<file path="src/rtl/key_debounce.sv">
// -----------------------------------------------------------------------------
// key_debounce
//   Conditions a raw board pushbutton into clean single-cycle events. It sits
//   directly behind the KEY pin in the CLK50 domain. The pin is brought to a
//   common polarity (1 = pressed) and then synchronised. After that, a
//   four-state FSM with a debounce timer accepts a level only once it has been
//   stable for DEBOUNCE_CYCLES samples. A hold timer raises LONG once per
//   press, when the key has stayed pressed for LONGPRESS_CYCLES.
//
// Ports
//   CLK50      in   1      system clock
//   RST        in   1      asynchronous reset, active-high
//   KEY        in   1      raw asynchronous button pin
//   KEY_LEVEL  out  1      debounced level, 1 = pressed
//   PRESS      out  1      one-cycle pulse on accepted press
//   RELEASE    out  1      one-cycle pulse on accepted release
//   LONG       out  1      one-cycle pulse, once per press, after a long hold
//   PRESS_CNT  out  CNT_W  accepted presses, modulo 2^CNT_W
//   LED0       out  1      toggles on every accepted press
// -----------------------------------------------------------------------------
module key_debounce #(
   parameter int DEBOUNCE_CYCLES  = 1000000,
   parameter int LONGPRESS_CYCLES = 50000000,
   parameter int CNT_W            = 8,
   parameter int ACTIVE_LOW       = 1
) (
   input  logic             CLK50,
   input  logic             RST,
   input  logic             KEY,
   output logic             KEY_LEVEL,
   output logic             PRESS,
   output logic             RELEASE,
   output logic             LONG,
   output logic [CNT_W-1:0] PRESS_CNT,
   output logic             LED0
);

   localparam int TMR_W  = $clog2(DEBOUNCE_CYCLES + 1);
   localparam int HOLD_W = $clog2(LONGPRESS_CYCLES + 1);

   localparam logic [TMR_W-1:0]  TMR_ONE   = TMR_W'(1);
   localparam logic [TMR_W-1:0]  TMR_LAST  = TMR_W'(DEBOUNCE_CYCLES - 1);
   localparam logic [HOLD_W-1:0] HOLD_MAX  = HOLD_W'(LONGPRESS_CYCLES);
   localparam logic [HOLD_W-1:0] HOLD_LAST = HOLD_W'(LONGPRESS_CYCLES - 1);
   localparam logic              POL       = (ACTIVE_LOW != 0);

   typedef enum logic [1:0] {
      RELEASED,
      PRESS_WAIT,
      PRESSED,
      RELEASE_WAIT
   } state_t;

   state_t             state;
   logic [TMR_W-1:0]   timer;
   logic [HOLD_W-1:0]  hold;
   logic               key_p0;
   logic               key_p1;

   // Stage p0/p1: polarity normalisation and two-flop synchroniser
   always_ff @(posedge CLK50 or posedge RST) begin
      if (RST) begin
         key_p0 <= 1'b0;
         key_p1 <= 1'b0;
      end else begin
         key_p0 <= KEY ^ POL;
         key_p1 <= key_p0;
      end
   end

   // Stage p2: debounce FSM, timers and registered event outputs
   always_ff @(posedge CLK50 or posedge RST) begin
      if (RST) begin
         state     <= RELEASED;
         timer     <= '0;
         hold      <= '0;
         KEY_LEVEL <= 1'b0;
         PRESS     <= 1'b0;
         RELEASE   <= 1'b0;
         LONG      <= 1'b0;
         PRESS_CNT <= '0;
         LED0      <= 1'b0;
      end else begin
         PRESS   <= 1'b0;
         RELEASE <= 1'b0;
         LONG    <= 1'b0;
         case (state)
            RELEASED: begin
               if (key_p1) begin
                  state <= PRESS_WAIT;
                  timer <= TMR_ONE;
               end
            end
            PRESS_WAIT: begin
               if (!key_p1) begin
                  // Bounce: drop back silently.
                  state <= RELEASED;
               end else if (timer == TMR_LAST) begin
                  state     <= PRESSED;
                  PRESS     <= 1'b1;
                  KEY_LEVEL <= 1'b1;
                  PRESS_CNT <= PRESS_CNT + 1'b1;
                  LED0      <= ~LED0;
                  hold      <= '0;
               end else begin
                  timer <= timer + 1'b1;
               end
            end
            PRESSED: begin
               if (!key_p1) begin
                  state <= RELEASE_WAIT;
                  timer <= TMR_ONE;
               end else if (hold != HOLD_MAX) begin
                  // Saturating at HOLD_MAX means LONG fires only on the
                  // single step into saturation, so once per press.
                  hold <= hold + 1'b1;
                  if (hold == HOLD_LAST) begin
                     LONG <= 1'b1;
                  end
               end
            end
            RELEASE_WAIT: begin
               if (key_p1) begin
                  // Release bounce: hold is kept, so LONG is not re-armed.
                  state <= PRESSED;
               end else if (timer == TMR_LAST) begin
                  state     <= RELEASED;
                  RELEASE   <= 1'b1;
                  KEY_LEVEL <= 1'b0;
               end else begin
                  timer <= timer + 1'b1;
               end
            end
            default: begin
               state <= RELEASED;
            end
         endcase
      end
   end

endmodule
</file>
<file path="config.mk">
export PLATFORM = ihp-sg13g2
export DESIGN_NAME = key_debounce
export DESIGN_NICKNAME = d
export VERILOG_FILES = /design/src/rtl/key_debounce.sv
export SDC_FILE = /design/constraint.sdc
export NUM_CORES = 1
export LEC_CHECK = 0
export BUFFER_PORTS_ARGS = -buffer_cell sg13g2_buf_2
export CORE_MARGIN = 22
export CORE_UTILIZATION = 45
export CTS_CLUSTER_SIZE = 7
export DETAILED_ROUTE_END_ITERATION = 10
export GPL_TIMING_DRIVEN = 0
export MAX_ROUTING_LAYER = Metal4
export PLACE_DENSITY = 0.67
export SLEW_MARGIN = 30
export SYNTH_ARGS = -nofsm -noshare
export SYNTH_HDL_FRONTEND = slang
export SYNTH_SLANG_ARGS = --single-unit
</file>
<file path="constraint.sdc">
create_clock -name CLK50 -period 1.3 [get_ports CLK50]
set_input_delay 0.13 -clock CLK50 [delete_from_list [all_inputs] [get_ports CLK50]]
set_output_delay 0.13 -clock CLK50 [all_outputs]
set_load 0.02 [all_outputs]
</file>
==> results.sh, run 1 <==
export IMPL_h_tree_depth=4
export IMPL_synth_avg_cell_area_um2=15.8
export IMPL_diodes=0
export IMPL_fin_cells=523
export IMPL_place_area_um2=6570
export IMPL_slowest_delay_ps=220
export IMPL_tns_ps=-521
export IMPL_fin_nets=527
export IMPL_skew_ps=5.68
export IMPL_grtUsageTotal_pct=9.75
export IMPL_worst_slew_pin_transition_ps=302
export IMPL_grt_overflow_total=0
export IMPL_cts_num_sinks=63
export IMPL_slew_violations=0
export IMPL_synth_nets=399
export IMPL_peakVddDrop_mv=23.4
export IMPL_critPathBufInv=3
export IMPL_coreArea_um2=13800
export IMPL_vias_per_cell=6.60
export IMPL_hold_path_class="flip-flop to flip-flop"
export IMPL_via_count=3451
export IMPL_ys_seq_area_share_pct=49.3
export IMPL_cp_end_kind="flip-flop"
export IMPL_synth_cell_types=33
export IMPL_drv_fanout=1
export IMPL_first_global_vias=3314
export IMPL_grt_pass1_wl_mm=21.0
export IMPL_power_density_nw_per_um2=544
export IMPL_ys_ff_latch=63
export IMPL_syn2layout_area_growth_pct=28.0
export IMPL_path_max_fanout=8
export IMPL_leakage_nw=413
export IMPL_stdcell_area_um2=8010
export IMPL_portBuffers=15
export IMPL_min_period_over_period_pct=104
export IMPL_min_period_ps=1350
export IMPL_rsz0062_at_grt="true"
export IMPL_fillCellCount=725
export IMPL_yosysTopAreaCellShare_pct=49.3
export IMPL_clk_root_buffer_cell="buf_4"
export IMPL_fp_dieH_um=162
export IMPL_multiInputGateArea_um2=3020
export IMPL_yosys_most_used_dff="dfrbpq_1"
export IMPL_synthCells=396
export IMPL_grt_max_degree=17
export IMPL_arrival_ps=1560
export IMPL_ys_warn_count=1
export IMPL_path_clk_slew_ps=30
export IMPL_place_ws_ps=-568
export IMPL_hold_viol=0
export IMPL_violations="fanout limit, setup timing"
export IMPL_wl_mm=13.8
export IMPL_critical_path_cell_chain="nand2b_2 > nor4_2 > and3_2 > buf_8 > nor3_2 > buf_4 > buf_16 > a22oi_1 > o21ai_1"
export IMPL_path_delay_family="simple AND/OR/NAND/NOR gates"
export IMPL_die_w_um=162
export IMPL_cts_tree="done"
export IMPL_cp_required_ps=1500
export IMPL_crit_path_start_kind="flip-flop"
export IMPL_crit_slowest_cell="nor4_2"
export IMPL_fmax_mhz=739
export IMPL_cap_viol_max_count=0
export IMPL_drcViolationCount=0
export IMPL_post_place_cells=434
export IMPL_drt_iter0_drc=196
export IMPL_tap_cell_count=0
export IMPL_layout_setup_ws_ps=-53.7
export IMPL_cts_buffer_depth=2
export IMPL_critPathKind="flip-flop to flip-flop"
export IMPL_cts_made_buffers=17
export IMPL_antenna_left=0
export IMPL_row_count=31
export IMPL_globalplace_congestion=0.581
export IMPL_hpwl_mm=8.57
export IMPL_ys_top_cells_by_area="dfrbpq_1 49%, o21ai_1 8.1%, nand3_1 4.9%"
export IMPL_power_w=0.00436
export IMPL_outcome="finished with violations"
export IMPL_io_pins=16
export IMPL_clock_latency_ps=330
export IMPL_wire_per_inst_um=26.3
export IMPL_drive_above_1_share_pct=26.0
export IMPL_start_util_pct=45.5
export IMPL_setup_violations=26
export IMPL_antenna_found_initial=0
export IMPL_regArea_um2=3130
export IMPL_syn_area_um2=6260
export IMPL_die_area_um2=26200
export IMPL_synth_top_area_cell="dfrbpq_1"
export IMPL_dr_pass1_iters=4
export IMPL_maxSlewHeadroom_pct=87.9
==> cells in the mapped netlist, types with 10 or more instances <==
library cell / count
nand3_1: 34
and2_1: 10
nand2_1: 31
o21ai_1: 56
inv_1: 25
dfrbpq_1: 63
and4_1: 11
nor4_1: 12
nand4_1: 16
nor2_1: 34
a21oi_1: 27
==> cell usage in the layout (no fill, tap or decap), types with 13 or more instances in the layout <==
cell type / synthesis / final
a21oi_1: 27 / 25
buf_1: 6 / 75
buf_2: 4 / 28
buf_8: 3 / 25
dfrbpq_1: 63 / 37
dfrbpq_2: 0 / 26
inv_1: 25 / 23
nand2_1: 31 / 27
nand3_1: 34 / 34
nand4_1: 16 / 16
nor2_1: 34 / 23
nor2_2: 2 / 13
o21ai_1: 56 / 56
==> cells by family (layout without fill, tap and decap cells) <==
| kind of cell | Yosys count | after routing | share of synthesized area [%] |
|---|---|---|---|
| and+or+nand+nor | 188 | 188 | 28.7 |
| DFF | 63 | 63 | 49.3 |
| muxes | 2 | 2 | 0.579 |
| AOI/OAI and AO/OA | 91 | 91 | 13.6 |
| buffers and inverters | 41 | 168 | 5.27 |
| xor gates and xnor gates | 11 | 11 | 2.55 |
==> flip-flops by register name, summed over array words and instances (netlist names) <==
name and cells:
key_p1 1, LONG 1, PRESS_CNT 8, PRESS 1, LED0 1, RELEASE 1
hold 26, key_p0 1, state 2, timer 20, KEY_LEVEL 1
==> where the power goes <==
group          internal (W)  switching [W]
Sequential          0.00268      0.0000304
Combinational     0.0000727      0.0000986
Clock              0.000927       0.000557
==> routing by layer <==
| metal | up-vias | track usage, % | routed length [µm] |
|---|---|---|---|
| Metal4 | 0 | 0.105 | 618 |
| Metal1 | 1710 | - | - |
| Metal5 | - | - | 0 |
| Metal2 | 1614 | 18.3 | 7210 |
| Metal3 | 127 | 10.6 | 5950 |
==> stage by stage <==
stage | hold slack, ps | util [%]
floorplan | 181 | -
global placement | 184 | 46.5
detailed placement | 186 | 47.7
CTS | 195 | 54.7
global route | 200 | 58.2
finish | 196 | 58.2
==> worst register-to-register path, stage by stage (launching register included) <==
cell	delay (ps)
dfrbpq_2	190
nand2b_2	140
nor4_2	220
and3_2	220
buf_8	100
nor3_2	50
buf_4	100
buf_16	80
a22oi_1	70
o21ai_1	70
==> path summary, 6_finish.rpt <==
| check | startpoint | endpoint | slack [ps] | cells after the start |
|---|---|---|---|---|
| setup / recovery | timer[10] | timer[10] | -50 | 9 |
| hold / removal | key_p0 | key_p1 | 200 | 0 |
| setup reg to reg | timer[10] | timer[10] | -50 | 9 |
| hold reg to reg | key_p0 | key_p1 | 200 | 0 |
| max in group asynchronous | RST | LED0 | 470 | 6 |
| min in group asynchronous | RST | timer[9] | 290 | 4 |
==> area by class of cell <==
| type | count | share of cell area (%) |
|---|---|---|
| Clock inverter | 1 | 0.0679 |
| Timing Repair Buffer | 114 | 14.9 |
| Sequential cell | 63 | 39.1 |
| Multi-Input combinational cell | 292 | 37.7 |
| Buffer | 11 | 1.63 |
| Inverter | 25 | 1.77 |
| Clock buffer | 17 | 4.89 |
==> repair_timing <==
item | 4_1_cts | 5_1_grt
setup buffers | 43 | 36
endpoints found under the setup margin | 55 | 49
gates resized for setup | 59 | 50
hold buffers | 1 | 0
pin swaps | 38 | 32
hold endpoints to repair | 1 | 0
Note: power is estimated with default switching activity, not from simulation.
==> run 2: changes to the inputs <==
CELL_PAD_IN_SITES_DETAIL_PLACEMENT = 1   (was default)
CELL_PAD_IN_SITES_GLOBAL_PLACEMENT = 1   (was default)
CORE_UTILIZATION = 44   (was 45)
PLACE_DENSITY = 0.78   (was 0.67)
==> run 2 against run 1 <==
Against the previous run: the run still ends with fanout limit, setup timing unresolved; cell area grew 4.1%; power increased by 1.3%; wire length rose by 34%.
==> results.sh, run 2 (same netlist as run 1, synthesis figures left out) <==
export IMPL_outcome="finished with violations"
export IMPL_violations="fanout limit, setup timing"
export IMPL_grtUsageTotal_pct=11.4
export IMPL_wl_metal2_mm=9.94
export IMPL_wl_mm=18.4
export IMPL_tns_ps=-7170
export IMPL_path_max_fanout=8
export IMPL_h_tree_depth=4
export IMPL_clock_latency_ps=330
export IMPL_drv_fanout=1
export IMPL_grt_pass1_wl_mm=24.8
export IMPL_arrival_ps=1710
export IMPL_top_regs="hold: 26 flops, timer: 20 flops, PRESS_CNT: 8 flops"
export IMPL_clk_root_buffer_cell="buf_4"
export IMPL_drive_above_1_share_pct=27.1
export IMPL_skew_ps=7.30
export IMPL_cts_num_sinks=63
export IMPL_post_place_cells=433
export IMPL_crit_path_start_kind="flip-flop"
export IMPL_hold_viol=0
export IMPL_path_clk_slew_ps=40
export IMPL_slew_violations=0
export IMPL_grt_overflow_total=0
export IMPL_fmax_mhz=664
export IMPL_critPathKind="flip-flop to flip-flop"
export IMPL_power_density_nw_per_um2=530
export IMPL_dr_pass1_iters=4
export IMPL_min_period_over_period_pct=116
export IMPL_cts_tree="done"
export IMPL_diodes=0
export IMPL_fin_nets=568
export IMPL_drt_iter0_drc=251
export IMPL_fin_cells=564
export IMPL_hold_ws_ps=182
export IMPL_min_period_ps=1510
export IMPL_final_cell_mix="110 x buf_1, 56 x o21ai_1, 37 x buf_2, 35 x dfrbpq_2, 34 x nand3_1"
export IMPL_portBuffers=15
export IMPL_cap_viol_max_count=0
export IMPL_vias_per_cell=6.83
export IMPL_cp_required_ps=1510
export IMPL_hpwl_mm=9.50
export IMPL_grt_max_degree=17
export IMPL_layout_setup_ws_ps=-207
export IMPL_fp_dieH_um=163
export IMPL_worst_slew_pin_transition_ps=340
export IMPL_globalplace_congestion=0.574
export IMPL_start_util_pct=44.9
export IMPL_wire_per_inst_um=32.7
export IMPL_cts_buffer_depth=2
export IMPL_maxSlewHeadroom_pct=86.4
export IMPL_cts_made_buffers=17
export IMPL_wl_metal3_mm=6.75
export IMPL_final_util_pct=59.8
export IMPL_antenna_left=0
export IMPL_largest_register_ff_count=26
export IMPL_rsz0062_at_grt="true"
export IMPL_route_metal4_wl_mm=1.74
export IMPL_first_global_vias=3511
export IMPL_syn2layout_area_growth_pct=33.1
export IMPL_io_pins=16
export IMPL_antenna_found_initial=0
export IMPL_peakVddDrop_mv=7.27
export IMPL_setup_violations=55
export IMPL_coreArea_um2=13900
export IMPL_leakage_nw=340
export IMPL_largest_register="hold"
export IMPL_hold_path_class="input pin to asynchronous set/reset pin"
export IMPL_tap_cell_count=0
export IMPL_drcViolationCount=0
export IMPL_die_area_um2=26700
export IMPL_cp_end_kind="flip-flop"
export IMPL_die_w_um=163
export IMPL_layout_commonest_cell="buf_1"
export IMPL_row_count=31
export IMPL_via_count=3851
==> run 2: final timing paths <==
path | startpoint | cells after the start | to | slack (ps)
hold reg to reg | key_p0 | 0 | key_p1 | 200
min in group CLK50 | key_p0 | 0 | key_p1 | 200
setup reg to reg | timer[1] | 10 | hold[13] | -210
hold / removal | RST | 3 | timer[4] | 180
setup / recovery | timer[1] | 10 | hold[13] | -210
max in group asynchronous | RST | 4 | LONG | 650
==> run 2: power by group <==
| part | switching (W) | internal (W) |
|---|---|---|
| combinational | 0.000124 | 0.0000750 |
| clock | 0.000590 | 0.000928 |
| sequential | 0.0000271 | 0.00268 |
| total | 0.000741 | 0.00368 |
==> run 2: metal layers <==
layer | track usage, % | part of all wire, % | up-vias
Metal5 | - | 0 | -
Metal4 | 0.207 | 9.4 | 0
Metal3 | 11.3 | 37 | 213
Metal2 | 22.7 | 54 | 1843
Metal1 | - | - | 1795
==> run 2: area by class of cell <==
type | count | area, µm²
Fill cell | 943 | 5610
Timing Repair Buffer | 154 | 1480
Sequential cell | 63 | 3150
Inverter | 25 | 142
Clock inverter | 1 | 5.44
Multi-Input combinational cell | 292 | 3020
Buffer | 12 | 152
Clock buffer | 17 | 392
==> run 2: what timing repair did <==
action | CTS | global route
pin swaps | 47 | 33
endpoints found under the setup margin | 57 | 59
resized for setup | 76 | 43
cloned | 0 | 0
setup buffers | 66 | 60
endpoints found under the hold margin | 1 | 0
hold buffers | 1 | 0
==> run 2: metrics by stage <==
step,power [W],area (µm²),worst slack (ps)
floorplan,0.00280,6270,8.10
global placement,0.00283,6400,-302
detailed placement,0.00285,6560,-630
CTS,0.00436,7800,-90.6
global route,0.00453,8340,-272
finish,0.00442,8340,-207
==> run 2: worst max-delay path, stage by stage (launching register included) <==
cell	delay, ps
dfrbpq_2	200
nand4_1	180
buf_2	130
nor2_2	80
and4_1	220
buf_8	100
a21oi_2	60
buf_8	120
buf_16	80
o21ai_1	120
o21ai_1	90
==> run 3: changes to the inputs <==
CELL_PAD_IN_SITES_DETAIL_PLACEMENT = 0   (was 1)
CELL_PAD_IN_SITES_GLOBAL_PLACEMENT = 2   (was 1)
CORE_UTILIZATION = 37   (was 44)
GPL_TIMING_DRIVEN = default   (was 0)
==> run 3 against run 2 <==
Against the previous run: worst hold slack gained 3.7 ps; power shrank 2.1%; critical path depth shrank 2; maximum frequency grew 13%; setup slack gained 180 ps; the run still ends with fanout limit, setup timing unresolved; first-iteration DRC count shrank 62%; combinational power shrank 21%; sequential power is essentially flat; count of clock-buffer cells in the layout is the same; critical endpoint is now timer[13]; flip-flop and latch count is the same; clock power shrank 3%.
==> results.sh, run 3 (same netlist as run 1, synthesis figures left out) <==
export IMPL_coreArea_um2=16700
export IMPL_first_global_vias=3327
export IMPL_leakage_nw=593
export IMPL_skew_ps=4.88
export IMPL_top_regs="hold: 26 flops, timer: 20 flops, PRESS_CNT: 8 flops"
export IMPL_rsz0062_at_grt="true"
export IMPL_grt_pass1_wl_mm=19.7
export IMPL_place_area_um2=7030
export IMPL_hold_viol=0
export IMPL_worst_slew_pin_transition_ps=265
export IMPL_syn2layout_area_growth_pct=24.7
export IMPL_fmax_mhz=752
export IMPL_start_util_pct=37.6
export IMPL_die_w_um=174
export IMPL_clk_root_buffer_cell="buf_4"
export IMPL_hold_path_class="input pin to asynchronous set/reset pin"
export IMPL_fp_dieH_um=174
export IMPL_crit_path_start_kind="flip-flop"
export IMPL_wl_metal2_mm=6.90
export IMPL_stdcell_area_um2=7810
export IMPL_slew_violations=0
export IMPL_cp_required_ps=1500
export IMPL_layout_setup_ws_ps=-29.2
export IMPL_critPathBufInv=2
export IMPL_h_tree_depth=4
export IMPL_io_pins=16
export IMPL_critical_path_cell_chain="nor4_2 > and4_1 > buf_1 > and3_2 > nor3_2 > buf_8 > a21oi_1 > o21ai_1"
export IMPL_slowest_delay_ps=210
export IMPL_drv_fanout=1
export IMPL_grt_max_degree=17
export IMPL_antenna_left=0
export IMPL_drt_iter0_drc=95
export IMPL_path_delay_family="simple AND/OR/NAND/NOR gates"
export IMPL_power_w=0.00433
export IMPL_wl_metal3_mm=4.99
export IMPL_route_metal4_wl_um=285
export IMPL_row_count=34
export IMPL_path_max_fanout=8
export IMPL_wire_per_inst_um=22.8
export IMPL_clock_latency_ps=320
export IMPL_crit_slowest_cell="and4_1"
export IMPL_layout_commonest_cell="buf_1"
export IMPL_dr_pass1_iters=4
export IMPL_grt_overflow_total=0
export IMPL_violations="fanout limit, setup timing"
export IMPL_cts_made_buffers=17
export IMPL_diodes=0
export IMPL_via_count=3309
export IMPL_globalplace_congestion=0.604
export IMPL_largest_register_ff_count=26
export IMPL_setup_violations=9
export IMPL_drcViolationCount=0
export IMPL_min_period_ps=1330
export IMPL_cts_num_sinks=63
export IMPL_peakVddDrop_mv=9.22
export IMPL_antenna_found_initial=0
export IMPL_power_density_nw_per_um2=554
export IMPL_maxSlewHeadroom_pct=89.4
export IMPL_regToRegSetupSlack_ps=-30
export IMPL_die_area_um2=30300
export IMPL_fin_nets=537
export IMPL_drive_above_1_share_pct=19.1
export IMPL_cts_tree="done"
export IMPL_min_period_over_period_pct=102
export IMPL_arrival_ps=1530
export IMPL_largest_register="hold"
export IMPL_tap_cell_count=0
export IMPL_path_clk_slew_ps=30
export IMPL_outcome="finished with violations"
export IMPL_hpwl_mm=9.04
export IMPL_critPathKind="flip-flop to flip-flop"
export IMPL_portBuffers=15
export IMPL_vias_per_cell=6.21
export IMPL_cp_end_kind="flip-flop"
export IMPL_cts_buffer_depth=2
export IMPL_wl_mm=12.2
export IMPL_grtUsageTotal_pct=7.71
export IMPL_fillCellCount=997
export IMPL_cap_viol_max_count=0
export IMPL_final_cell_mix="92 x buf_1, 56 x o21ai_1, 54 x dfrbpq_1, 34 x nand3_1, 32 x buf_2"
[run 3: metrics by stage]
step,TNS [ps],util (%),cells,hold slack (ps),worst slack (ps)
4_1_cts,-1.28,45.3,524,193,-1.28
3_5_place_dp,-1120,42.2,496,198,-94.9
3_3_place_gp,-1120,42.2,496,194,-84.6
6_report,-99.0,46.9,533,186,-29.2
2_1_floorplan,0,-,396,181,8.10
5_1_grt,-1430,46.9,533,196,-90.3
[run 3: report_power, final]
group,internal [W],switching [W]
registers,0.00267,0.0000216
clock network,0.000926,0.000550
logic,0.0000631,0.0000937
total,0.00366,0.000666
[run 3: final cells by class]
| cell class | count | area, µm² | share of cell area (%) |
|---|---|---|---|
| repair buffers | 135 | 1210 | 15.5 |
| multi-input cells | 292 | 2960 | 37.9 |
| clock buffers | 17 | 392 | 5.02 |
| clock inverters | 1 | 5.44 | 0.0697 |
| inverters | 25 | 138 | 1.77 |
| flip-flops and latches | 63 | 3100 | 39.7 |
[run 3: worst paths after layout]
kind,from,end,cells after the start
setup / recovery,timer[6],timer[13],8
hold / removal,RST,timer[19],3
setup reg to reg,timer[6],timer[13],8
hold reg to reg,key_p0,key_p1,0
max in group asynchronous,RST,PRESS_CNT[1],4
min in group CLK50,key_p0,key_p1,0
[run 3: layer usage]
metal | global-route usage, % | share of wire [%] | vias up
Metal3 | 8.27 | 41 | 70
Metal4 | 0.134 | 2.3 | 0
Metal2 | 14.6 | 57 | 1502
Metal5 | - | 0 | -
Metal1 | - | - | 1737
[run 3: repair_timing]
item | CTS | global route
setup endpoints to repair | 29 | 48
setup buffers | 9 | 11
hold endpoints to repair | 1 | 0
hold buffers | 1 | 0
resized for setup | 13 | 38
cloned | 0 | 0
pin swaps | 18 | 26
[run 3: tightest hold or removal path, stage by stage]
cell,delay (ps)
buf_2,60
inv_2,80
buf_1,120
